Note: the PDK is modified. The flow below ran on IHP SG13G2 with a modified .lib file, in which the cells' delays, pin capacitances and power were randomly rescaled. The results are therefore not those of the original IHP SG13G2. The other PDK files (.lef, .gds, wire RC) are unchanged.

--- src/rtl/mc_ctrl_pkg.sv ---
// mc_ctrl_pkg: shared constants for the multi-cycle MIPS control FSM.
// Opcode/funct values, state encodings, ALU op codes and mux select codes.
package mc_ctrl_pkg;

   localparam int unsigned OP_W = 6;

   // Primary opcodes
   localparam logic [OP_W-1:0] OP_RTYPE = 6'h00;
   localparam logic [OP_W-1:0] OP_J     = 6'h02;
   localparam logic [OP_W-1:0] OP_JAL   = 6'h03;
   localparam logic [OP_W-1:0] OP_BEQ   = 6'h04;
   localparam logic [OP_W-1:0] OP_ORI   = 6'h0D;
   localparam logic [OP_W-1:0] OP_LUI   = 6'h0F;
   localparam logic [OP_W-1:0] OP_LB    = 6'h20;
   localparam logic [OP_W-1:0] OP_LH    = 6'h21;
   localparam logic [OP_W-1:0] OP_LW    = 6'h23;
   localparam logic [OP_W-1:0] OP_LBU   = 6'h24;
   localparam logic [OP_W-1:0] OP_LHU   = 6'h25;
   localparam logic [OP_W-1:0] OP_SB    = 6'h28;
   localparam logic [OP_W-1:0] OP_SH    = 6'h29;
   localparam logic [OP_W-1:0] OP_SW    = 6'h2B;

   // R-type funct codes
   localparam logic [OP_W-1:0] FN_JR    = 6'h08;
   localparam logic [OP_W-1:0] FN_ADDU  = 6'h21;
   localparam logic [OP_W-1:0] FN_SUBU  = 6'h23;

   typedef enum logic [3:0] {
      ST_FETCH  = 4'd0,
      ST_DECODE = 4'd1,
      ST_EXEC   = 4'd2,
      ST_MADDR  = 4'd3,
      ST_MRD    = 4'd4,
      ST_MWR    = 4'd5,
      ST_WB     = 4'd6,
      ST_BRANCH = 4'd7,
      ST_JUMP   = 4'd8
   } state_e;

   localparam logic [2:0] ALU_ADDU = 3'd0;
   localparam logic [2:0] ALU_SUBU = 3'd1;
   localparam logic [2:0] ALU_OR   = 3'd2;
   localparam logic [2:0] ALU_LUI  = 3'd3;

   localparam logic [1:0] REG_DST_RT = 2'd0;
   localparam logic [1:0] REG_DST_RD = 2'd1;
   localparam logic [1:0] REG_DST_RA = 2'd2;

   localparam logic [1:0] WB_ALU = 2'd0;
   localparam logic [1:0] WB_MEM = 2'd1;
   localparam logic [1:0] WB_PC4 = 2'd2;

   localparam logic [1:0] PC_PC4 = 2'd0;
   localparam logic [1:0] PC_BR  = 2'd1;
   localparam logic [1:0] PC_JMP = 2'd2;
   localparam logic [1:0] PC_JR  = 2'd3;

   localparam logic [1:0] MW_WORD = 2'd0;
   localparam logic [1:0] MW_HALF = 2'd1;
   localparam logic [1:0] MW_BYTE = 2'd2;

endpackage

--- src/rtl/mc_ctrl_dec.sv ---
// mc_ctrl_dec: combinational instruction-class decode of opcode/funct.
// Optional build macro MC_CTRL_SUBWORD_EN adds lb/lbu/lh/lhu/sb/sh decode.
// Inputs : opcode, funct
// Outputs: instruction class flags, illegal, alu_op for EXEC, ext_sext
//          (+ ld_sext, mem_width when MC_CTRL_SUBWORD_EN is defined)
module mc_ctrl_dec
   import mc_ctrl_pkg::*;
(
   input  logic [5:0] opcode,
   input  logic [5:0] funct,
   output logic       is_rtype,
   output logic       is_imm,
   output logic       is_load,
   output logic       is_store,
   output logic       is_branch,
   output logic       is_jump,
   output logic       is_jal,
   output logic       is_jr,
   output logic       illegal,
   output logic [2:0] alu_op,
`ifdef MC_CTRL_SUBWORD_EN
   output logic       ld_sext,
   output logic [1:0] mem_width,
`endif
   output logic       ext_sext
);

   always_comb begin
      is_rtype  = 1'b0;
      is_imm    = 1'b0;
      is_load   = 1'b0;
      is_store  = 1'b0;
      is_branch = 1'b0;
      is_jump   = 1'b0;
      is_jal    = 1'b0;
      is_jr     = 1'b0;
      alu_op    = ALU_ADDU;
      ext_sext  = 1'b0;
`ifdef MC_CTRL_SUBWORD_EN
      ld_sext   = 1'b0;
      mem_width = MW_WORD;
`endif
      case (opcode)
         OP_RTYPE: begin
            if (funct == FN_ADDU) begin
               is_rtype = 1'b1;
            end else if (funct == FN_SUBU) begin
               is_rtype = 1'b1;
               alu_op   = ALU_SUBU;
            end else if (funct == FN_JR) begin
               is_jump = 1'b1;
               is_jr   = 1'b1;
            end
         end
         OP_ORI: begin
            is_imm = 1'b1;
            alu_op = ALU_OR;
         end
         OP_LUI: begin
            is_imm = 1'b1;
            alu_op = ALU_LUI;
         end
         OP_LW: begin
            is_load  = 1'b1;
            ext_sext = 1'b1;
         end
         OP_SW: begin
            is_store = 1'b1;
            ext_sext = 1'b1;
         end
         OP_BEQ: begin
            is_branch = 1'b1;
            ext_sext  = 1'b1;
            alu_op    = ALU_SUBU;
         end
         OP_J:   is_jump = 1'b1;
         OP_JAL: begin
            is_jump = 1'b1;
            is_jal  = 1'b1;
         end
`ifdef MC_CTRL_SUBWORD_EN
         // Sub-word accesses reuse the lw/sw paths; address offset stays sign-extended.
         OP_LB, OP_LBU: begin
            is_load   = 1'b1;
            ext_sext  = 1'b1;
            ld_sext   = (opcode == OP_LB);
            mem_width = MW_BYTE;
         end
         OP_LH, OP_LHU: begin
            is_load   = 1'b1;
            ext_sext  = 1'b1;
            ld_sext   = (opcode == OP_LH);
            mem_width = MW_HALF;
         end
         OP_SB: begin
            is_store  = 1'b1;
            ext_sext  = 1'b1;
            mem_width = MW_BYTE;
         end
         OP_SH: begin
            is_store  = 1'b1;
            ext_sext  = 1'b1;
            mem_width = MW_HALF;
         end
`endif
         default: ;
      endcase
      illegal = !(is_rtype || is_imm || is_load || is_store || is_branch || is_jump);
   end

endmodule

--- src/rtl/mc_ctrl.sv ---
// mc_ctrl: multi-cycle control FSM for the MIPS datapath.
// Sequences fetch/decode/execute/memory/writeback from the held IR and drives
// all datapath strobes and selects (Moore outputs from state and ir; the
// BRANCH pc_we follows zero). Outputs are forced low while rst_n is low.
// Optional build macro MC_CTRL_SUBWORD_EN adds sub-word loads/stores and the
// ld_sext / mem_width outputs.
// Inputs : clk, rst_n, ir[31:0], zero, mem_ready
// Outputs: pc_we, ir_we, reg_we, mem_re, mem_we, ext_sext, alu_op[2:0],
//          alu_src_b, reg_dst[1:0], wb_sel[1:0], pc_sel[1:0], bus_err, state[3:0]
module mc_ctrl
   import mc_ctrl_pkg::*;
#(
   parameter int unsigned MEM_WAIT_MAX = 15
) (
   input  logic        clk,
   input  logic        rst_n,
   input  logic [31:0] ir,
   input  logic        zero,
   input  logic        mem_ready,
   output logic        pc_we,
   output logic        ir_we,
   output logic        reg_we,
   output logic        mem_re,
   output logic        mem_we,
   output logic        ext_sext,
   output logic [2:0]  alu_op,
   output logic        alu_src_b,
   output logic [1:0]  reg_dst,
   output logic [1:0]  wb_sel,
   output logic [1:0]  pc_sel,
`ifdef MC_CTRL_SUBWORD_EN
   output logic        ld_sext,
   output logic [1:0]  mem_width,
`endif
   output logic        bus_err,
   output logic [3:0]  state
);

   localparam int unsigned CNT_W = (MEM_WAIT_MAX > 1) ? $clog2(MEM_WAIT_MAX) : 1;

   state_e             state_q, state_d;
   logic [CNT_W-1:0]   wait_cnt_q, wait_cnt_d;
   logic               bus_err_q, bus_err_d;
   logic               in_instr;

   logic       dec_is_rtype, dec_is_imm, dec_is_load, dec_is_store;
   logic       dec_is_branch, dec_is_jump, dec_is_jal, dec_is_jr, dec_illegal;
   logic [2:0] dec_alu_op;
   logic       dec_ext_sext;
`ifdef MC_CTRL_SUBWORD_EN
   logic       dec_ld_sext;
   logic [1:0] dec_mem_width;
`endif

   // Register/immediate fields are consumed by the datapath, not here.
   logic unused_ir;
   assign unused_ir = ^ir[25:6];

   mc_ctrl_dec u_dec (
      .opcode    (ir[31:26]),
      .funct     (ir[5:0]),
      .is_rtype  (dec_is_rtype),
      .is_imm    (dec_is_imm),
      .is_load   (dec_is_load),
      .is_store  (dec_is_store),
      .is_branch (dec_is_branch),
      .is_jump   (dec_is_jump),
      .is_jal    (dec_is_jal),
      .is_jr     (dec_is_jr),
      .illegal   (dec_illegal),
      .alu_op    (dec_alu_op),
`ifdef MC_CTRL_SUBWORD_EN
      .ld_sext   (dec_ld_sext),
      .mem_width (dec_mem_width),
`endif
      .ext_sext  (dec_ext_sext)
   );

   // State, wait counter and sticky bus error
   always_ff @(posedge clk or negedge rst_n) begin
      if (!rst_n) begin
         state_q    <= ST_FETCH;
         wait_cnt_q <= '0;
         bus_err_q  <= 1'b0;
      end else begin
         state_q    <= state_d;
         wait_cnt_q <= wait_cnt_d;
         bus_err_q  <= bus_err_d;
      end
   end

   // Next-state and Moore outputs
   always_comb begin
      state_d    = state_q;
      wait_cnt_d = '0;
      bus_err_d  = bus_err_q;
      pc_we      = 1'b0;
      ir_we      = 1'b0;
      reg_we     = 1'b0;
      mem_re     = 1'b0;
      mem_we     = 1'b0;
      ext_sext   = 1'b0;
      alu_op     = ALU_ADDU;
      alu_src_b  = 1'b0;
      reg_dst    = REG_DST_RT;
      wb_sel     = WB_ALU;
      pc_sel     = PC_PC4;
`ifdef MC_CTRL_SUBWORD_EN
      ld_sext    = 1'b0;
      mem_width  = MW_WORD;
`endif
      // Extender/width selects are valid from DECODE to the end of the instruction.
      in_instr   = (state_q != ST_FETCH) && (state_q <= ST_JUMP);

      if (rst_n) begin
         ext_sext = in_instr & dec_ext_sext;
`ifdef MC_CTRL_SUBWORD_EN
         ld_sext   = in_instr & dec_ld_sext;
         mem_width = in_instr ? dec_mem_width : MW_WORD;
`endif
         case (state_q)
            ST_DECODE: begin
               if (dec_illegal)                       state_d = ST_FETCH;
               else if (dec_is_rtype || dec_is_imm)   state_d = ST_EXEC;
               else if (dec_is_load || dec_is_store)  state_d = ST_MADDR;
               else if (dec_is_branch)                state_d = ST_BRANCH;
               else                                   state_d = ST_JUMP;
            end
            ST_EXEC: begin
               alu_op    = dec_alu_op;
               alu_src_b = dec_is_imm;
               state_d   = ST_WB;
            end
            ST_WB: begin
               reg_we  = 1'b1;
               reg_dst = dec_is_rtype ? REG_DST_RD : REG_DST_RT;
               wb_sel  = dec_is_load ? WB_MEM : WB_ALU;
               state_d = ST_FETCH;
            end
            ST_MADDR: begin
               alu_op    = ALU_ADDU;
               alu_src_b = 1'b1;
               state_d   = dec_is_load ? ST_MRD : ST_MWR;
            end
            ST_MRD, ST_MWR: begin
               mem_re = (state_q == ST_MRD);
               mem_we = (state_q == ST_MWR);
               if (mem_ready) begin
                  state_d = (state_q == ST_MRD) ? ST_WB : ST_FETCH;
               end else if ((MEM_WAIT_MAX != 0) &&
                            (wait_cnt_q == CNT_W'(MEM_WAIT_MAX - 1))) begin
                  // Timeout: abandon the access, skip writeback.
                  bus_err_d = 1'b1;
                  state_d   = ST_FETCH;
               end else begin
                  wait_cnt_d = wait_cnt_q + CNT_W'(1);
               end
            end
            ST_BRANCH: begin
               alu_op  = ALU_SUBU;
               pc_we   = zero;
               pc_sel  = PC_BR;
               state_d = ST_FETCH;
            end
            ST_JUMP: begin
               pc_we  = 1'b1;
               pc_sel = dec_is_jr ? PC_JR : PC_JMP;
               if (dec_is_jal) begin
                  reg_we  = 1'b1;
                  reg_dst = REG_DST_RA;
                  wb_sel  = WB_PC4;
               end
               state_d = ST_FETCH;
            end
            // FETCH, and unreachable encodings behave as FETCH.
            default: begin
               ir_we   = 1'b1;
               pc_we   = 1'b1;
               pc_sel  = PC_PC4;
               state_d = ST_DECODE;
            end
         endcase
      end
   end

   assign bus_err = bus_err_q;
   assign state   = state_q;

endmodule

--- config.mk ---
export PLATFORM = ihp-sg13g2
export DESIGN_NAME = mc_ctrl
export DESIGN_NICKNAME = d
export VERILOG_FILES = /design/src/rtl/mc_ctrl_pkg.sv /design/src/rtl/mc_ctrl_dec.sv /design/src/rtl/mc_ctrl.sv
export SDC_FILE = /design/constraint.sdc
export NUM_CORES = 1
export LEC_CHECK = 0
export BUFFER_PORTS_ARGS = -buffer_cell sg13g2_buf_4
export CAP_MARGIN = 40
export CORE_AREA = 30 30 93 96
export CTS_CLUSTER_DIAMETER = 200
export DETAILED_ROUTE_END_ITERATION = 8
export DIE_AREA = 0 0 123 126
export HOLD_SLACK_MARGIN = 0.08
export LIB_FILES = /design/modified/sg13g2_stdcell_typ_1p20V_25C.lib
export PLACE_DENSITY = 0.67
export SYNTH_ARGS = -nofsm -noshare
export SYNTH_HDL_FRONTEND = slang
export SYNTH_SLANG_ARGS = --single-unit
--- constraint.sdc ---
create_clock -name clk -period 0.8 [get_ports clk]
set_input_delay 0.12 -clock clk [delete_from_list [all_inputs] [get_ports clk]]
set_output_delay 0.12 -clock clk [all_outputs]
set_load 0.01 [all_outputs]
--- ihp-sg13g2_excerpts/config.mk ---
# From ihp-sg13g2/config.mk (excerpt)
# The design's config.mk overrides what is set with ?=.
export DONT_USE_CELLS += \
sg13g2_lgcp_1 \
sg13g2_sighold \
sg13g2_slgcp_1 \
sg13g2_dfrbp_2
export IO_PLACER_V ?= Metal2
export IO_PLACER_H ?= Metal3
export CORE_MARGIN ?= 17.5
export PLACE_DENSITY ?= 0.65
export MIN_ROUTING_LAYER    ?= Metal2
export MAX_ROUTING_LAYER    ?= Metal5
--- ihp-sg13g2_excerpts/tech.lef ---
# From ihp-sg13g2/lef/sg13g2_tech.lef (excerpt)
LAYER Metal1
  TYPE ROUTING ;
  DIRECTION HORIZONTAL ;
  PITCH 0.42 ;
  WIDTH 0.16 ;
END Metal1
LAYER Metal2
  TYPE ROUTING ;
  DIRECTION VERTICAL ;
  PITCH 0.48 ;
  WIDTH 0.20 ;
END Metal2
LAYER Metal3
  TYPE ROUTING ;
  DIRECTION HORIZONTAL ;
  PITCH 0.42 ;
  WIDTH 0.20 ;
END Metal3
LAYER Metal4
  TYPE ROUTING ;
  DIRECTION VERTICAL ;
  PITCH 0.48 ;
  WIDTH 0.20 ;
END Metal4
LAYER Metal5
  TYPE ROUTING ;
  DIRECTION HORIZONTAL ;
  PITCH 0.42 ;
  WIDTH 0.20 ;
END Metal5
# From ihp-sg13g2/lef/sg13g2_stdcell.lef (excerpt)
SITE CoreSite
  CLASS CORE ;
  SIZE 0.48 BY 3.78 ;
END CoreSite
--- ihp-sg13g2_excerpts/setRC.tcl ---
# From ihp-sg13g2/setRC.tcl (excerpt)
# kohm/um and pF/um, for estimates until the routed wires are extracted.
set_layer_rc -layer Metal2 -resistance 2.53519E-03 -capacitance 1.69121E-04
set_layer_rc -layer Metal3 -resistance 1.54329E-03 -capacitance 1.82832E-04
set_layer_rc -layer Metal4 -resistance 6.31424E-04 -capacitance 1.66454E-04
set_layer_rc -layer Metal5 -resistance 6.84051E-04 -capacitance 8.57431E-05
set_wire_rc -signal -resistance 2.07259E-03 -capacitance 1.73072E-04
set_wire_rc -clock -resistance 2.48603E-03 -capacitance 1.44812E-04
--- ihp-sg13g2_excerpts/modified/cells.lib ---
/* modified .lib: these are not the original PDK's values */
/* Excerpt of the modified library that the flow read. Cells: for some kinds of gate, the type with
   the most instances after synthesis of run 1. It also covers part of the worst setup path after
   layout of run 1. Delay tables are given for some arcs of that path, cut to the rows and columns
   near its slews and loads. Further tables are examples, with their first few index points only.
   Everything else is left out. */
/* /design/modified/sg13g2_stdcell_typ_1p20V_25C.lib (modified) */
library (sg13g2_stdcell_typ_1p20V_25C) {
  delay_model : table_lookup;
  capacitive_load_unit (1,pf);
  leakage_power_unit : "1pW";
  time_unit : "1ns";
  voltage_unit : "1V";
  nom_voltage : 1.2;
  power_lut_template (POWER_7x7ds1) {
    variable_1 : input_transition_time;
    variable_2 : total_output_net_capacitance;
  }
  lu_table_template (TIMING_DELAY_7x7ds1) {
    variable_1 : input_net_transition;
    variable_2 : total_output_net_capacitance;
  }
  power_lut_template (passive_POWER_7x1ds1) {
    variable_1 : input_transition_time;
  }
  cell (sg13g2_a21oi_1) {
    area : 9.072;
    cell_leakage_power : 60.6728;
    pin (Y) {
      direction : "output";
      function : "!((A1*A2)+B1)";
      timing () {
        related_pin : "A1";
        timing_sense : negative_unate;
        timing_type : combinational;
        cell_rise (TIMING_DELAY_7x7ds1) {
          index_1 ("0.0186, 0.0966");
          index_2 ("0.001, 0.0234");
          values ( \
            "0.032368, 0.123305", \
            "0.050127, 0.145702" \
          );
        }
      }
    }
    pin (A1) {
      direction : "input";
      capacitance : 0.00286322;
    }
    pin (A2) {
      direction : "input";
      capacitance : 0.00289702;
    }
    pin (B1) {
      direction : "input";
      capacitance : 0.00273438;
    }
  }
  cell (sg13g2_and3_1) {
    area : 12.7008;
    cell_leakage_power : 159.862;
    pin (X) {
      direction : "output";
      function : "(A*B*C)";
      timing () {
        related_pin : "A";
        timing_sense : positive_unate;
        timing_type : combinational;
        cell_rise (TIMING_DELAY_7x7ds1) {
          index_1 ("0.0186, 0.0966, 0.174");
          index_2 ("0.001, 0.0234");
          values ( \
            "0.0620313, 0.114201", \
            "0.083973, 0.136494", \
            "0.0999458, 0.153526" \
          );
        }
      }
    }
    pin (A) {
      direction : "input";
      capacitance : 0.00306822;
    }
    pin (B) {
      direction : "input";
      capacitance : 0.00304244;
    }
    pin (C) {
      direction : "input";
      capacitance : 0.0030522;
    }
  }
  cell (sg13g2_buf_1) {
    area : 7.2576;
    pin (X) {
      direction : "output";
      function : "A";
      timing () {
        related_pin : "A";
        timing_sense : positive_unate;
        timing_type : combinational;
        cell_fall (TIMING_DELAY_7x7ds1) {
          index_1 ("0.0186, 0.0966");
          index_2 ("0.001, 0.0234");
          values ( \
            "0.0479555, 0.0981808", \
            "0.077788, 0.129344" \
          );
        }
      }
    }
    pin (A) {
      direction : "input";
      capacitance : 0.00248973;
    }
  }
  cell (sg13g2_buf_2) {
    area : 9.072;
    cell_leakage_power : 197.884;
    pin (X) {
      direction : "output";
      function : "A";
      timing () {
        related_pin : "A";
        timing_sense : positive_unate;
        timing_type : combinational;
        cell_rise (TIMING_DELAY_7x7ds1) {
          index_1 ("0.0186, 0.0966");
          index_2 ("0.001, 0.0468, 0.078");
          values ( \
            "0.0510222, 0.114844, 0.15467", \
            "0.0850926, 0.149898, 0.18968" \
          );
        }
      }
    }
    pin (A) {
      direction : "input";
      capacitance : 0.00288119;
    }
  }
  cell (sg13g2_buf_8) {
    area : 23.5872;
    pin (X) {
      direction : "output";
      function : "A";
      timing () {
        related_pin : "A";
        timing_sense : positive_unate;
        timing_type : combinational;
        cell_rise (TIMING_DELAY_7x7ds1) {
          index_1 ("0.0186, 0.0966");
          index_2 ("0.001, 0.1872");
          values ( \
            "0.0508421, 0.117127", \
            "0.0852474, 0.152602" \
          );
        }
      }
    }
    pin (A) {
      direction : "input";
      capacitance : 0.00942236;
    }
  }
  cell (sg13g2_dfrbpq_1) {
    area : 48.9888;
    cell_leakage_power : 275.679;
    pin (Q) {
      direction : "output";
      function : "IQ";
    }
    pin (CLK) {
      direction : "input";
      capacitance : 0.00324053;
      internal_power () {
        rise_power (passive_POWER_7x1ds1) {
          index_1 ("0.0186, 0.0966, 0.174");
          values ( \
            "0.00927931, 0.00895482, 0.008977" \
          );
        }
      }
    }
    pin (D) {
      direction : "input";
      capacitance : 0.00166096;
    }
    pin (RESET_B) {
      direction : "input";
      capacitance : 0.00595139;
    }
    ff (IQ,IQN) {
      clear : "RESET_B'";
      clocked_on : "CLK";
      next_state : "D";
    }
  }
  cell (sg13g2_dfrbpq_2) {
    area : 50.8032;
    pin (Q) {
      direction : "output";
      function : "IQ";
      timing () {
        related_pin : "CLK";
        timing_sense : non_unate;
        timing_type : rising_edge;
        cell_fall (TIMING_DELAY_7x7ds1) {
          index_1 ("0.0186, 0.0966");
          index_2 ("0.001, 0.0468, 0.078");
          values ( \
            "0.141777, 0.194794, 0.224594", \
            "0.173717, 0.226673, 0.256505" \
          );
        }
      }
    }
    pin (CLK) {
      direction : "input";
      capacitance : 0.0032515;
    }
    pin (D) {
      direction : "input";
      capacitance : 0.00166524;
    }
    pin (RESET_B) {
      direction : "input";
      capacitance : 0.00600294;
    }
    ff (IQ,IQN) {
      clear : "RESET_B'";
      clocked_on : "CLK";
      next_state : "D";
    }
  }
  cell (sg13g2_inv_1) {
    area : 5.4432;
    cell_leakage_power : 48.5125;
    pin (Y) {
      direction : "output";
      function : "!(A)";
      timing () {
        related_pin : "A";
        timing_sense : negative_unate;
        timing_type : combinational;
        cell_rise (TIMING_DELAY_7x7ds1) {
          index_1 ("0.0186, 0.0966");
          index_2 ("0.001, 0.0234");
          values ( \
            "0.0164518, 0.0679175", \
            "0.0318667, 0.101903" \
          );
        }
      }
    }
    pin (A) {
      direction : "input";
      capacitance : 0.00263805;
    }
  }
  cell (sg13g2_mux2_1) {
    area : 18.144;
    cell_leakage_power : 142.877;
    pin (X) {
      direction : "output";
      function : "(!S*A0)+(S*A1)";
      timing () {
        related_pin : "A0";
        timing_sense : positive_unate;
        timing_type : combinational;
        cell_rise (TIMING_DELAY_7x7ds1) {
          index_1 ("0.0186, 0.0966, 0.174");
          index_2 ("0.001, 0.0234");
          values ( \
            "0.0653205, 0.123709", \
            "0.0946831, 0.153347", \
            "0.114664, 0.174066" \
          );
        }
      }
    }
    pin (A0) {
      direction : "input";
      capacitance : 0.00280836;
    }
    pin (A1) {
      direction : "input";
      capacitance : 0.00291346;
    }
    pin (S) {
      direction : "input";
      capacitance : 0.00510081;
    }
  }
  cell (sg13g2_nand2_1) {
    area : 7.2576;
    cell_leakage_power : 66.6214;
    pin (Y) {
      direction : "output";
      function : "!(A*B)";
      timing () {
        related_pin : "A";
        timing_sense : negative_unate;
        timing_type : combinational;
        cell_rise (TIMING_DELAY_7x7ds1) {
          index_1 ("0.0186, 0.0966, 0.174");
          index_2 ("0.001, 0.0234");
          values ( \
            "0.016357, 0.0625394", \
            "0.031468, 0.0932494", \
            "0.0390091, 0.117582" \
          );
        }
      }
    }
    pin (A) {
      direction : "input";
      capacitance : 0.00297251;
    }
    pin (B) {
      direction : "input";
      capacitance : 0.00306746;
    }
  }
  cell (sg13g2_nor2_1) {
    area : 7.2576;
    cell_leakage_power : 82.0943;
    pin (Y) {
      direction : "output";
      function : "!(A+B)";
      internal_power () {
        related_pin : "B";
        rise_power (POWER_7x7ds1) {
          index_1 ("0.0186, 0.0966");
          index_2 ("0.001, 0.0234, 0.039");
          values ( \
            "0.00167468, 0.00198792, 0.0019898", \
            "0.00161214, 0.00179802, 0.00182465" \
          );
        }
      }
    }
    pin (A) {
      direction : "input";
      capacitance : 0.00364882;
    }
    pin (B) {
      direction : "input";
      capacitance : 0.00350287;
    }
  }
  cell (sg13g2_nor2_2) {
    area : 10.8864;
    pin (Y) {
      direction : "output";
      function : "!(A+B)";
      timing () {
        related_pin : "B";
        timing_sense : negative_unate;
        timing_type : combinational;
        cell_rise (TIMING_DELAY_7x7ds1) {
          index_1 ("0.0186, 0.0966");
          index_2 ("0.001, 0.0234");
          values ( \
            "0.0161517, 0.0516449", \
            "0.0268241, 0.0692858" \
          );
        }
      }
    }
    pin (A) {
      direction : "input";
      capacitance : 0.00696398;
    }
    pin (B) {
      direction : "input";
      capacitance : 0.00672518;
    }
  }
  cell (sg13g2_nor3_2) {
    area : 16.3296;
    pin (Y) {
      direction : "output";
      function : "!(A+B+C)";
      timing () {
        related_pin : "B";
        timing_sense : negative_unate;
        timing_type : combinational;
        cell_rise (TIMING_DELAY_7x7ds1) {
          index_1 ("0.0186, 0.0966, 0.174");
          index_2 ("0.001, 0.0468, 0.078");
          values ( \
            "0.0336427, 0.140085, 0.211455", \
            "0.0464067, 0.155214, 0.226866", \
            "0.0539786, 0.168831, 0.24062" \
          );
        }
      }
    }
    pin (A) {
      direction : "input";
      capacitance : 0.00691163;
    }
    pin (B) {
      direction : "input";
      capacitance : 0.00690216;
    }
    pin (C) {
      direction : "input";
      capacitance : 0.00668622;
    }
  }
  cell (sg13g2_o21ai_1) {
    area : 9.072;
    cell_leakage_power : 70.9184;
    pin (Y) {
      direction : "output";
      function : "!((A1+A2)*B1)";
      timing () {
        related_pin : "A1";
        timing_sense : negative_unate;
        timing_type : combinational;
        cell_rise (TIMING_DELAY_7x7ds1) {
          index_1 ("0.0186, 0.0966");
          index_2 ("0.001, 0.0234");
          values ( \
            "0.0447838, 0.14983", \
            "0.0638834, 0.171541" \
          );
        }
      }
      internal_power () {
        related_pin : "B1";
        rise_power (POWER_7x7ds1) {
          index_1 ("0.0186, 0.0966");
          index_2 ("0.001, 0.0234, 0.039");
          values ( \
            "0.00160531, 0.00209212, 0.00208489", \
            "0.00145993, 0.00186839, 0.00190533" \
          );
        }
      }
    }
    pin (A1) {
      direction : "input";
      capacitance : 0.00404586;
    }
    pin (A2) {
      direction : "input";
      capacitance : 0.00400872;
    }
    pin (B1) {
      direction : "input";
      capacitance : 0.00385156;
    }
  }
  cell (sg13g2_or4_1) {
    area : 14.5152;
    cell_leakage_power : 63.2956;
    pin (X) {
      direction : "output";
      function : "(A+B+C+D)";
      timing () {
        related_pin : "A";
        timing_sense : positive_unate;
        timing_type : combinational;
        cell_rise (TIMING_DELAY_7x7ds1) {
          index_1 ("0.0186, 0.0966, 0.174");
          index_2 ("0.001, 0.0234, 0.039");
          values ( \
            "0.039179, 0.0795708, 0.105198", \
            "0.0641654, 0.104468, 0.130104", \
            "0.0814314, 0.122451, 0.147993" \
          );
        }
      }
    }
    pin (A) {
      direction : "input";
      capacitance : 0.00261373;
    }
    pin (B) {
      direction : "input";
      capacitance : 0.00252212;
    }
    pin (C) {
      direction : "input";
      capacitance : 0.00248903;
    }
    pin (D) {
      direction : "input";
      capacitance : 0.00240611;
    }
  }
  cell (sg13g2_tielo) {
    area : 7.2576;
    cell_leakage_power : 60.7404;
    pin (L_LO) {
      direction : "output";
      function : "0";
    }
  }
  cell (sg13g2_xnor2_1) {
    area : 14.5152;
    cell_leakage_power : 198.662;
    pin (Y) {
      direction : "output";
      function : "!(A^B)";
      timing () {
        related_pin : "A";
        timing_sense : non_unate;
        timing_type : combinational;
        cell_fall (TIMING_DELAY_7x7ds1) {
          index_1 ("0.0186, 0.0966");
          index_2 ("0.001, 0.0234");
          values ( \
            "0.0353646, 0.104905", \
            "0.0563242, 0.131789" \
          );
        }
      }
    }
    pin (A) {
      direction : "input";
      capacitance : 0.00517205;
    }
    pin (B) {
      direction : "input";
      capacitance : 0.00468125;
    }
  }
}
(results with the modified .lib)
The excerpt's cells in the synthesized netlist of run 1
Instances and area
  nor2_1: count 14, area of all instances 101.6 um^2
  dfrbpq_1: count 9, area of all instances 440.9 um^2
  o21ai_1: count 8, area of all instances 72.6 um^2
  nand2_1: count 8, area of all instances 58.1 um^2
  a21oi_1: count 5, area of all instances 45.4 um^2
  inv_1: count 5, area of all instances 27.2 um^2
  and3_1: count 4, area of all instances 50.8 um^2
  xnor2_1: count 2, area of all instances 29.0 um^2
  buf_2: count 2, area of all instances 18.1 um^2
  buf_1: count 2, area of all instances 14.5 um^2
  buf_8: count 1, area of all instances 23.6 um^2
  mux2_1: count 1, area of all instances 18.1 um^2
  nor3_2: count 1, area of all instances 16.3 um^2
  or4_1: count 1, area of all instances 14.5 um^2
  tielo: count 1, area of all instances 7.3 um^2
  types not in the excerpt (18): count 45, area of all instances 497.1 um^2
  total: count 109, area of all instances 1435.2 um^2

Cell delays on the worst setup path of the routed design of run 1
Extracted parasitics: loads include the wires, and delays are computed at the effective capacitance, not at the whole load.
Start of the path
  kind: flip-flop to output port
  launch clock arrival: 0.1392 ns
Arcs
  dfrbpq_2: arc CLK -> Q, edges rise -> fall, wire delay to the input 0.0000 ns, slew at the input 0.0505 ns, fanout 4, output load 0.0236 pF, cell delay 0.1808 ns
  nor3_2: arc B -> Y, edges fall -> rise, wire delay to the input 0.0004 ns, slew at the input 0.0415 ns, fanout 2, output load 0.0092 pF, cell delay 0.0566 ns
  buf_2: arc A -> X, edges rise -> rise, wire delay to the input 0.0001 ns, slew at the input 0.0488 ns, fanout 3, output load 0.0145 pF, cell delay 0.0831 ns
  xnor2_1: arc A -> Y, edges rise -> fall, wire delay to the input 0.0002 ns, slew at the input 0.0371 ns, fanout 2, output load 0.0086 pF, cell delay 0.0645 ns
  buf_1: arc A -> X, edges fall -> fall, wire delay to the input 0.0000 ns, slew at the input 0.0502 ns, fanout 1, output load 0.0073 pF, cell delay 0.0743 ns
  nor2_2: arc B -> Y, edges fall -> rise, wire delay to the input 0.0000 ns, slew at the input 0.0295 ns, fanout 2, output load 0.0191 pF, cell delay 0.0468 ns
  buf_8: arc A -> X, edges rise -> rise, wire delay to the input 0.0005 ns, slew at the input 0.0506 ns, fanout 1, output load 0.0128 pF, cell delay 0.0691 ns
At the end point
  arrival time: 0.7159 ns
  required time: 0.6800 ns
  path slack: -0.0359 ns

(results with the modified .lib)
==> impl_metrics.yaml, run 1 <==
sta:
  timing.slew.headroom_pct: 92.4
  finalCriticalPeriod_ns: 0.836
  final-hold-violation-count: 0
  maxClockFrequency_ghz: 1.20
  drv_fanout: 0
  setup_violations: 12
  slew_viol_final: 0
  max_slew.worst_pin.slew_ns: 0.192
  finClkSkew_ns: 0.00540
  timing.final.crit_share_pct: 104
  holdWs_ns: 0.163
  rsz0062_at_grt: "yes"
  layout_setup_ws_ns: -0.0359
cts:
  cts_root_buffer: "buf_2"
  clock_sinks: 9
  tritoncts: "built"
  htree_num_levels: 1
  cts-buffers-inserted: 3
  cts.clk_slew.worst_paths_ns: 0.06
  clk_path_buf_depth: 2
  clkLatencyLatePin_ns: 0.14
die:
  io_pins: 57
  dieWidth_microns: 123
  die_y_microns: 126
  core_sq_um: 4010
  start_util_pct: 35.8
  rows: 17
  fp.dieArea_sq_um: 15500
  num_tap_cells: 0
critical_path:
  endpoint_kind: "output port"
  r2r-start: "state[2]"
  path_max_fanout: 4
  cp_slowest_cell: "dfrbpq_2"
  required_ns: 0.68
  critical_path.cell_chain: "nor3_2 > buf_2 > xnor2_1 > buf_1 > nor2_2 > buf_8"
  r2r_setup_slack_ns: 0.06
  start_kind: "flop"
  cp.arrival_ns: 0.72
  cpPeakStageDelay_ns: 0.18
  ff2ff_path_depth: 6
  rr_endpoint: "state[0]"
  worstSetupPathType: "flop to output port"
global_routing:
  antenna_found_initial: 0
  grt_pass1_wl_microns: 6210
  grt_max_degree: 9
  grt_usage_pct: 3.58
  grt_pass1_vias: 967
  grt-ovfl-total: 0
routing:
  vias_per_cell: 5.88
  drt_pre_antenna_iters: 4
  drc: 0
  metal2_length_microns: 2000
  wl_metal4_microns: 173
  vias: 1034
  metal3_length_microns: 2200
  drtIter0Drc: 52
  drt-total-wl_microns: 4370
  postRouteAntennaNets: 0
  wl_per_cell_microns: 24.9
synthesis:
  syn-num-nets: 145
  synth_area_sq_um: 1440
  synth_top_area_cell: "dfrbpq_1"
  synth_top_area_share_pct: 30.7
  ys_ff_latch: 9
  yosys.cell_types.count: 33
  synth_cells: 109
  ys_seq_area_share_pct: 30.7
  synth.area.top_cells: "dfrbpq_1 31%, nor2_1 7.1%, o21ai_1 5.1%"
  yosysWarningCount: 1
  avgSynthCellArea_sq_um: 13.2
place:
  place_ws_ns: 0.00390
  post-dp-hpwl_microns: 3510
  place_congestion: 0.565
  dpl_cell_area_sq_um: 2020
  portBuffers: 35
power_and_ir_drop:
  p_leak_nw: 126
  vdd_drop_max_uv: 5080
  power.density_nw_per_um2: 667
  finalPower_w: 0.00156
outcome:
  status: "complete, but fails checks"
  violations: "negative setup slack"
min_path:
  whs_endpoint: "state[3]"
  holdCritPathClass: "input port to flop"
  hp-start: "ir[27]"
  hold_depth: 4
final_layout:
  diodes: 0
  final_area_sq_um: 2330
  drive_above_1_share_pct: 36.9
  fillers: 225
  nNetsFinal: 213
  final_util_pct: 58.1
  syn2layout_area_growth_pct: 62.5
run:
  cap_violations: 0
==> cell type report <==
class | instances | area (sq um) | share of cell area (%)
tie | 1 | 7.26 | 0.311
clock buffer | 4 | 36.3 | 1.56
multi-input combinational | 86 | 907 | 38.9
sequential | 9 | 448 | 19.2
inverter | 7 | 43.5 | 1.87
timing repair buffer | 69 | 889 | 38.1
==> critical path: cells and delay by family (launching register included) <==
kind	cells	cell delay, ns
buffers and inverters	3	0.22
DFF	1	0.18
and+or+nand+nor	2	0.11
xor gates and xnor gates	1	0.06
==> layer usage <==
| metal | track usage, % | part of all wire [%] | vias to the layer above |
|---|---|---|---|
| Metal1 | - | - | 527 |
| Metal2 | 8.01 | 46 | 478 |
| Metal3 | 6.46 | 50 | 29 |
| Metal4 | 0 | 4.0 | 0 |
| Metal5 | 0 | 0 | - |
==> placed cells by master (no fill, tap or decap) <==
| cell | n |
|---|---|
| buf_4 | 31 |
| buf_1 | 24 |
| nor2_1 | 11 |
| buf_2 | 10 |
| nand2_1 | 8 |
| o21ai_1 | 8 |
| buf_8 | 7 |
| nand4_1 | 6 |
| nor3_1 | 5 |
| dfrbpq_1 | 5 |
| inv_1 | 4 |
| and3_1 | 4 |
| a21oi_1 | 4 |
| and2_1 | 4 |
| dfrbpq_2 | 4 |
| nor2_2 | 3 |
| nor2b_1 | 3 |
| and4_1 | 3 |
| nand3_1 | 3 |
| inv_2 | 3 |
| nand2b_1 | 3 |
| nor4_2 | 2 |
| nor4_1 | 2 |
| xnor2_1 | 2 |
| a21oi_2 | 2 |
| a21o_1 | 2 |
| nand3b_1 | 2 |
| a221oi_1 | 2 |
| nor3_2 | 1 |
| nand2b_2 | 1 |
| xor2_1 | 1 |
| a22oi_1 | 1 |
| or3_1 | 1 |
| mux2_1 | 1 |
| or4_1 | 1 |
| tielo | 1 |
| buf_16 | 1 |
==> cell usage after synthesis <==
| cell | n |
|---|---|
| nand4_1 | 6 |
| and4_1 | 3 |
| nor4_2 | 1 |
| xor2_1 | 1 |
| buf_4 | 1 |
| mux2_1 | 1 |
| buf_8 | 1 |
| a21o_1 | 2 |
| nand3_1 | 3 |
| a221oi_1 | 2 |
| dfrbpq_1 | 9 |
| and3_1 | 4 |
| nand2b_1 | 4 |
| or3_1 | 1 |
| and2_1 | 4 |
| tielo | 1 |
| nor3_2 | 1 |
| nor3_1 | 5 |
| buf_2 | 2 |
| nand3b_1 | 2 |
| or4_1 | 1 |
| xnor2_1 | 2 |
| o21ai_1 | 8 |
| nand2_1 | 8 |
| a21oi_1 | 5 |
| a22oi_1 | 1 |
| buf_1 | 2 |
| a21oi_2 | 1 |
| nor4_1 | 3 |
| nor2_1 | 14 |
| inv_2 | 2 |
| inv_1 | 5 |
| nor2b_1 | 3 |
==> sequential cells by signal, indices dropped and copies added (netlist names) <==
name	count
state	4
wait_cnt_q	4
bus_err	1
==> metrics by stage <==
step / std cells / setup TNS, ns
after floorplan: 109 / 0
after global placement: 154 / 0
after detailed placement: 154 / 0
after CTS: 171 / -0.248
after global routing: 176 / -0.931
final: 176 / -0.219
==> timing repair <==
item                                    in CTS  in global routing
endpoints found under the setup margin      14                 18
hold endpoints to repair                     0                  0
setup buffers                               14                  5
resized for setup                           16                  7
hold buffers                                 0                  0
pin swaps                                    7                  5
==> report_power, final <==
part,total (W),switching [W],internal (W)
sequential,0.000607,0.0000391,0.000568
combinational,0.000765,0.000391,0.000374
clock,0.000183,0.000104,0.0000788
==> how the worst max path moves through the flow <==
stage | slack (ns) | startpoint | cells after the start | to
floorplan | 0.01 | state[1] | 6 | wb_sel[1]
global placement | 0.01 | ir[4] | 7 | alu_op[0]
detailed placement | 0.004 | ir[4] | 7 | alu_op[0]
CTS | -0.04 | state[2] | 4 | wb_sel[0]
global route | -0.09 | state[0] | 6 | ir_we
finish | -0.04 | state[0] | 6 | ir_we
==> kinds of logic (layout without fill, tap and decap cells) <==
family | Yosys count | count (layout) | share of synthesized area [%]
compound gates | 19 | 19 | 13.8
xor+xnor | 3 | 3 | 3.03
buf+inv | 13 | 80 | 7.84
flops | 9 | 9 | 30.7
mux | 1 | 1 | 1.26
other cells | 1 | 1 | 0.506
simple gates | 63 | 63 | 42.9
Note: power is estimated with default switching activity, not from simulation.
==> run 2: changes to the inputs <==
- clock period: 0.8 -> 1 ns (I/O delays scaled with it)
(results with the modified .lib)
==> run 2 against run 1 <==
The run now ends clean. Utilization is 7.8 points lower. Non-clock buffer count is 20 lower. Register-to-register slack improved by 0.17 ns. Design area fell by 13%. Sequential cell count unchanged. Die area unchanged. Critical path type unchanged.
==> impl_metrics.yaml, run 2 (synthesis gave the netlist of run 1 again) <==
final_layout:
  final_area_sq_um: 2020
  final_util_pct: 50.4
  drive_above_1_share_pct: 31.4
  syn2layout_area_growth_pct: 40.7
  layout_common_cells: "35 x buf_4, 14 x nor2_1, 12 x buf_1"
  nNetsFinal: 193
  final_common_cell: "buf_4"
  diodes: 0
critical_path:
  start_kind: "flop"
  rr_endpoint: "wait_cnt_q[1]"
  cp.arrival_ns: 0.79
  path_max_fanout: 6
  cp_slowest_cell: "dfrbpq_2"
  critical_path.cell_chain: "buf_2 > buf_1 > nand4_1 > a21oi_1 > buf_4"
  endpoint_kind: "output port"
  required_ns: 0.85
  worstSetupPathType: "flop to output port"
  r2r-start: "state[1]"
  cpPeakStageDelay_ns: 0.19
  r2r_setup_slack_ns: 0.23
  ff2ff_path_depth: 5
sta:
  timing.final.crit_share_pct: 94.0
  finClkSkew_ns: 0.00194
  finalCriticalPeriod_ns: 0.940
  slew_viol_final: 0
  max_slew.worst_pin.slew_ns: 0.220
  drv_fanout: 0
  holdWs_ns: 0.130
  final-hold-violation-count: 0
  timing.slew.headroom_pct: 91.2
  rsz0062_at_grt: "no"
  setup_violations: 0
  fin_tns_setup_ns: 0
  maxClockFrequency_ghz: 1.06
die:
  start_util_pct: 35.8
  fp.dieArea_sq_um: 15500
  dieWidth_microns: 123
  rows: 17
  num_tap_cells: 0
  core_sq_um: 4010
  io_pins: 57
  die_y_microns: 126
routing:
  wl_per_cell_microns: 26.9
  vias_per_cell: 6.00
  drtIter0Drc: 64
  vias: 936
  drt_pre_antenna_iters: 4
  drt-total-wl_microns: 4200
  drc: 0
  postRouteAntennaNets: 0
global_routing:
  grt_usage_pct: 3.60
  grt_max_degree: 9
  grt_pass1_vias: 896
  grt-ovfl-total: 0
  antenna_found_initial: 0
  grt_pass1_wl_microns: 6140
cts:
  clk_path_buf_depth: 2
  htree_num_levels: 1
  cts.clk_slew.worst_paths_ns: 0.05
  cts-buffers-inserted: 3
  clkLatencyLatePin_ns: 0.15
  tritoncts: "built"
  holdBufCountCts: 0
  cts_root_buffer: "buf_2"
  clock_sinks: 9
min_path:
  whs_endpoint: "state[3]"
  hp-start: "rst_n"
  hold_depth: 2
  holdCritPathClass: "input port to flop"
run:
  cap_violations: 0
power_and_ir_drop:
  finalPower_w: 0.00107
  power.density_nw_per_um2: 529
  p_leak_nw: 141
  vdd_drop_max_uv: 4150
outcome:
  status: "completed"
place:
  post-dp-hpwl_microns: 3610
  place_congestion: 0.575
  dpl_cell_area_sq_um: 1950
  portBuffers: 35
run 2: worst max-delay path by stage:
| stage | from | end | slack [ns] | cells past startpoint |
|---|---|---|---|---|
| 2_1_floorplan | state[1] | wb_sel[1] | 0.18 | 6 |
| 3_3_place_gp | ir[26] | alu_op[0] | 0.11 | 7 |
| 3_5_place_dp | ir[26] | alu_op[0] | 0.11 | 7 |
| 4_1_cts | state[2] | pc_sel[0] | 0.02 | 5 |
| 5_1_grt | state[2] | pc_we | 0.006 | 5 |
| 6_report | state[2] | pc_sel[0] | 0.06 | 5 |
run 2: per-layer routing:
layer / up-vias / global-route usage (%) / wire length [microns]
Metal2: 432 / 8.63 / 2080
Metal1: 488 / - / -
Metal5: - / 0 / 0
Metal3: 16 / 6.06 / 2060
Metal4: 0 / 0 / 65
run 2: layout make-up:
cell class / instances / area (sq um)
fillers: 242 / 1990
multi-input cells: 86 / 875
repair buffers: 49 / 613
flip-flops and latches: 9 / 446
inverters: 7 / 41.7
clock buffers: 4 / 36.3
tie cells: 1 / 7.26
run 2: timing repair:
action / CTS / global route
pin swaps: 0 / 1
gates resized for setup: 2 / 3
endpoints found under the setup margin: 5 / 7
setup buffers: 0 / 3
run 2: stage by stage:
step	setup WS, ns	std cells
after floorplan	0.184	109
after global placement	0.112	149
after detailed placement	0.105	149
after CTS	0.0248	153
after global routing	0.00615	156
final	0.0600	156
run 2: power breakdown:
group	internal [W]	switching, W
Combinational	0.000172	0.000256
Sequential	0.000455	0.0000360
Clock	0.0000630	0.0000855
run 2: critical path, delay by kind of cell, from the launching register on:
| family | cells | cell delay, ns |
|---|---|---|
| buf+inv | 3 | 0.30 |
| flops | 1 | 0.19 |
| simple gates | 1 | 0.09 |
| compound gates | 1 | 0.06 |
==> run 3: changes to the inputs <==
- PLACE_DENSITY: 0.67 -> 0.7
- clock period: 1 -> 0.8 ns (I/O delays scaled with it)
(results with the modified .lib)
==> run 3 against run 2 <==
The flow now finishes with violations (negative setup slack). Non-clock buffer count is 17 higher. Setup slack worse by 0.12 ns. Design area increased by 15%. Power grew 45%. First-iteration DRC count grew 33%. Sequential power is 24% higher. Largest cell class unchanged.
==> impl_metrics.yaml, run 3 (synthesis gave the netlist of run 1 again) <==
place:
  place_congestion: 0.567
  portBuffers: 35
  place_ws_ns: -0.00586
  dpl_cell_area_sq_um: 2010
  post-dp-hpwl_microns: 3610
final_layout:
  drive_above_1_share_pct: 41.6
  layout_common_cells: "31 x buf_4, 19 x buf_1, 11 x nor2_1, 11 x buf_2, 9 x buf_8"
  final_common_cell: "buf_4"
  fillers: 222
  nNetsFinal: 210
  final_area_sq_um: 2330
  diodes: 0
  syn2layout_area_growth_pct: 62.5
critical_path:
  cp_slowest_cell: "dfrbpq_2"
  r2r_setup_slack_ns: 0
  r2r-start: "state[2]"
  start_kind: "flop"
  rr_endpoint: "state[2]"
  cp.arrival_ns: 0.74
  path_max_fanout: 4
  endpoint_kind: "output port"
  cp_top_family: "flip-flops"
  path_buf_inv: 2
  crit_start: "state[0]"
  ff2ff_path_depth: 6
  cpPeakStageDelay_ns: 0.18
  critical_path.cell_chain: "nor3_2 > buf_2 > xnor2_1 > and3_2 > buf_8"
  required_ns: 0.68
  worstSetupPathType: "flop to output port"
min_path:
  whs_endpoint: "state[3]"
  holdCritPathClass: "input port to flop"
  hold_depth: 2
  hp-start: "rst_n"
sta:
  rsz0062_at_grt: "yes"
  finClkSkew_ns: 0.00266
  finalCriticalPeriod_ns: 0.861
  fin_tns_setup_ns: -0.374
  maxClockFrequency_ghz: 1.16
  timing.slew.headroom_pct: 92.8
  layout_setup_ws_ns: -0.0608
  final-hold-violation-count: 0
  drv_fanout: 0
  setup_violations: 11
  timing.final.crit_share_pct: 108
  holdWs_ns: 0.0992
  slew_viol_final: 0
  max_slew.worst_pin.slew_ns: 0.179
power_and_ir_drop:
  power.density_nw_per_um2: 664
  pwr-share-clk_pct: 12.0
  combinationalPowerShare_pct: 48.7
  swShare_pct: 35.0
  p_leak_nw: 128
  vdd_drop_max_uv: 7720
  power.switching_w: 0.000542
  p_int_w: 0.00101
  pwr-share-seq_pct: 39.3
routing:
  wl_per_cell_microns: 26.5
  vias_per_cell: 5.80
  drc: 0
  drt_pre_antenna_iters: 4
  drt-total-wl_microns: 4590
  vias: 1004
  drtIter0Drc: 85
  postRouteAntennaNets: 0
run:
  cap_violations: 0
die:
  start_util_pct: 35.8
  io_pins: 57
  num_tap_cells: 0
  core_sq_um: 4010
  fp.dieArea_sq_um: 15500
  rows: 17
  dieWidth_microns: 123
  die_y_microns: 126
cts:
  clk_path_buf_depth: 2
  htree_num_levels: 1
  clkLatencyLatePin_ns: 0.15
  cts-buffers-inserted: 3
  tritoncts: "built"
  clock_sinks: 9
  cts_root_buffer: "buf_2"
  holdBufCountCts: 0
  cts.clk_slew.worst_paths_ns: 0.05
global_routing:
  grt_max_degree: 9
  grt_pass1_wl_microns: 6540
  grt_pass1_vias: 978
  grt-ovfl-total: 0
  grt_usage_pct: 3.76
  antenna_found_initial: 0
outcome:
  status: "complete, but fails checks"
  violations: "negative setup slack"
-- run 3: cell types whose count changed in the layout (fill, tap and decap cells not counted), moves of 2 or more --
cell	previous run	this run
buf_8	0	9
buf_1	12	19
buf_2	6	11
buf_4	35	31
nor2_1	14	11
nor2_2	0	3
inv_1	5	3
nand2_1	8	6
nand2_2	0	2
nor4_1	3	1
nor4_2	1	3
-- run 3: final cells by class --
cell class	count	area (sq um)	share of cell area, %
multi-input cells	86	927	39.8
repair buffers	66	864	37.0
flip-flops and latches	9	448	19.2
inverters	7	49.0	2.10
clock buffers	4	36.3	1.56
tie cells	1	7.26	0.311
-- run 3: routing by layer --
layer   vias up  wire, microns  GRT usage, %
Metal5        -              0             0
Metal4        0             94             0
Metal3       28           2130          6.46
Metal2      453           2360          8.87
Metal1      523              -             -
-- run 3: what timing repair did --
action,CTS,global route
setup endpoints to repair,15,19
gates resized for setup,18,18
pin swaps,8,11
setup buffers,6,12
-- run 3: how the worst max path moves through the flow --
stage | endpoint | cells past startpoint | slack [ns]
final | ext_sext | 5 | -0.06
after global placement | alu_op[0] | 7 | 0.001
after global routing | ir_we | 6 | -0.12
after detailed placement | alu_op[0] | 7 | -0.006
after floorplan | wb_sel[1] | 6 | 0.01
after CTS | ext_sext | 5 | -0.07
-- run 3: metrics by stage --
| step | std cells | power (W) | util (%) |
|---|---|---|---|
| after global routing | 173 | 0.00164 | 58.1 |
| final | 173 | 0.00155 | 58.1 |
| after CTS | 163 | 0.00139 | 53.9 |
| after detailed placement | 154 | 0.00116 | 50.0 |
| after global placement | 154 | 0.00115 | 50.0 |
| after floorplan | 109 | 0.000903 | - |
-- run 3: power groups by stage --
stage               Combinational, W  Clock, W  Sequential (W)
floorplan                   0.000287         0        0.000616
global placement            0.000533         0        0.000620
detailed placement          0.000544         0        0.000619
CTS                         0.000590  0.000188        0.000611
global route                0.000819  0.000209        0.000611
finish                      0.000754  0.000186        0.000608
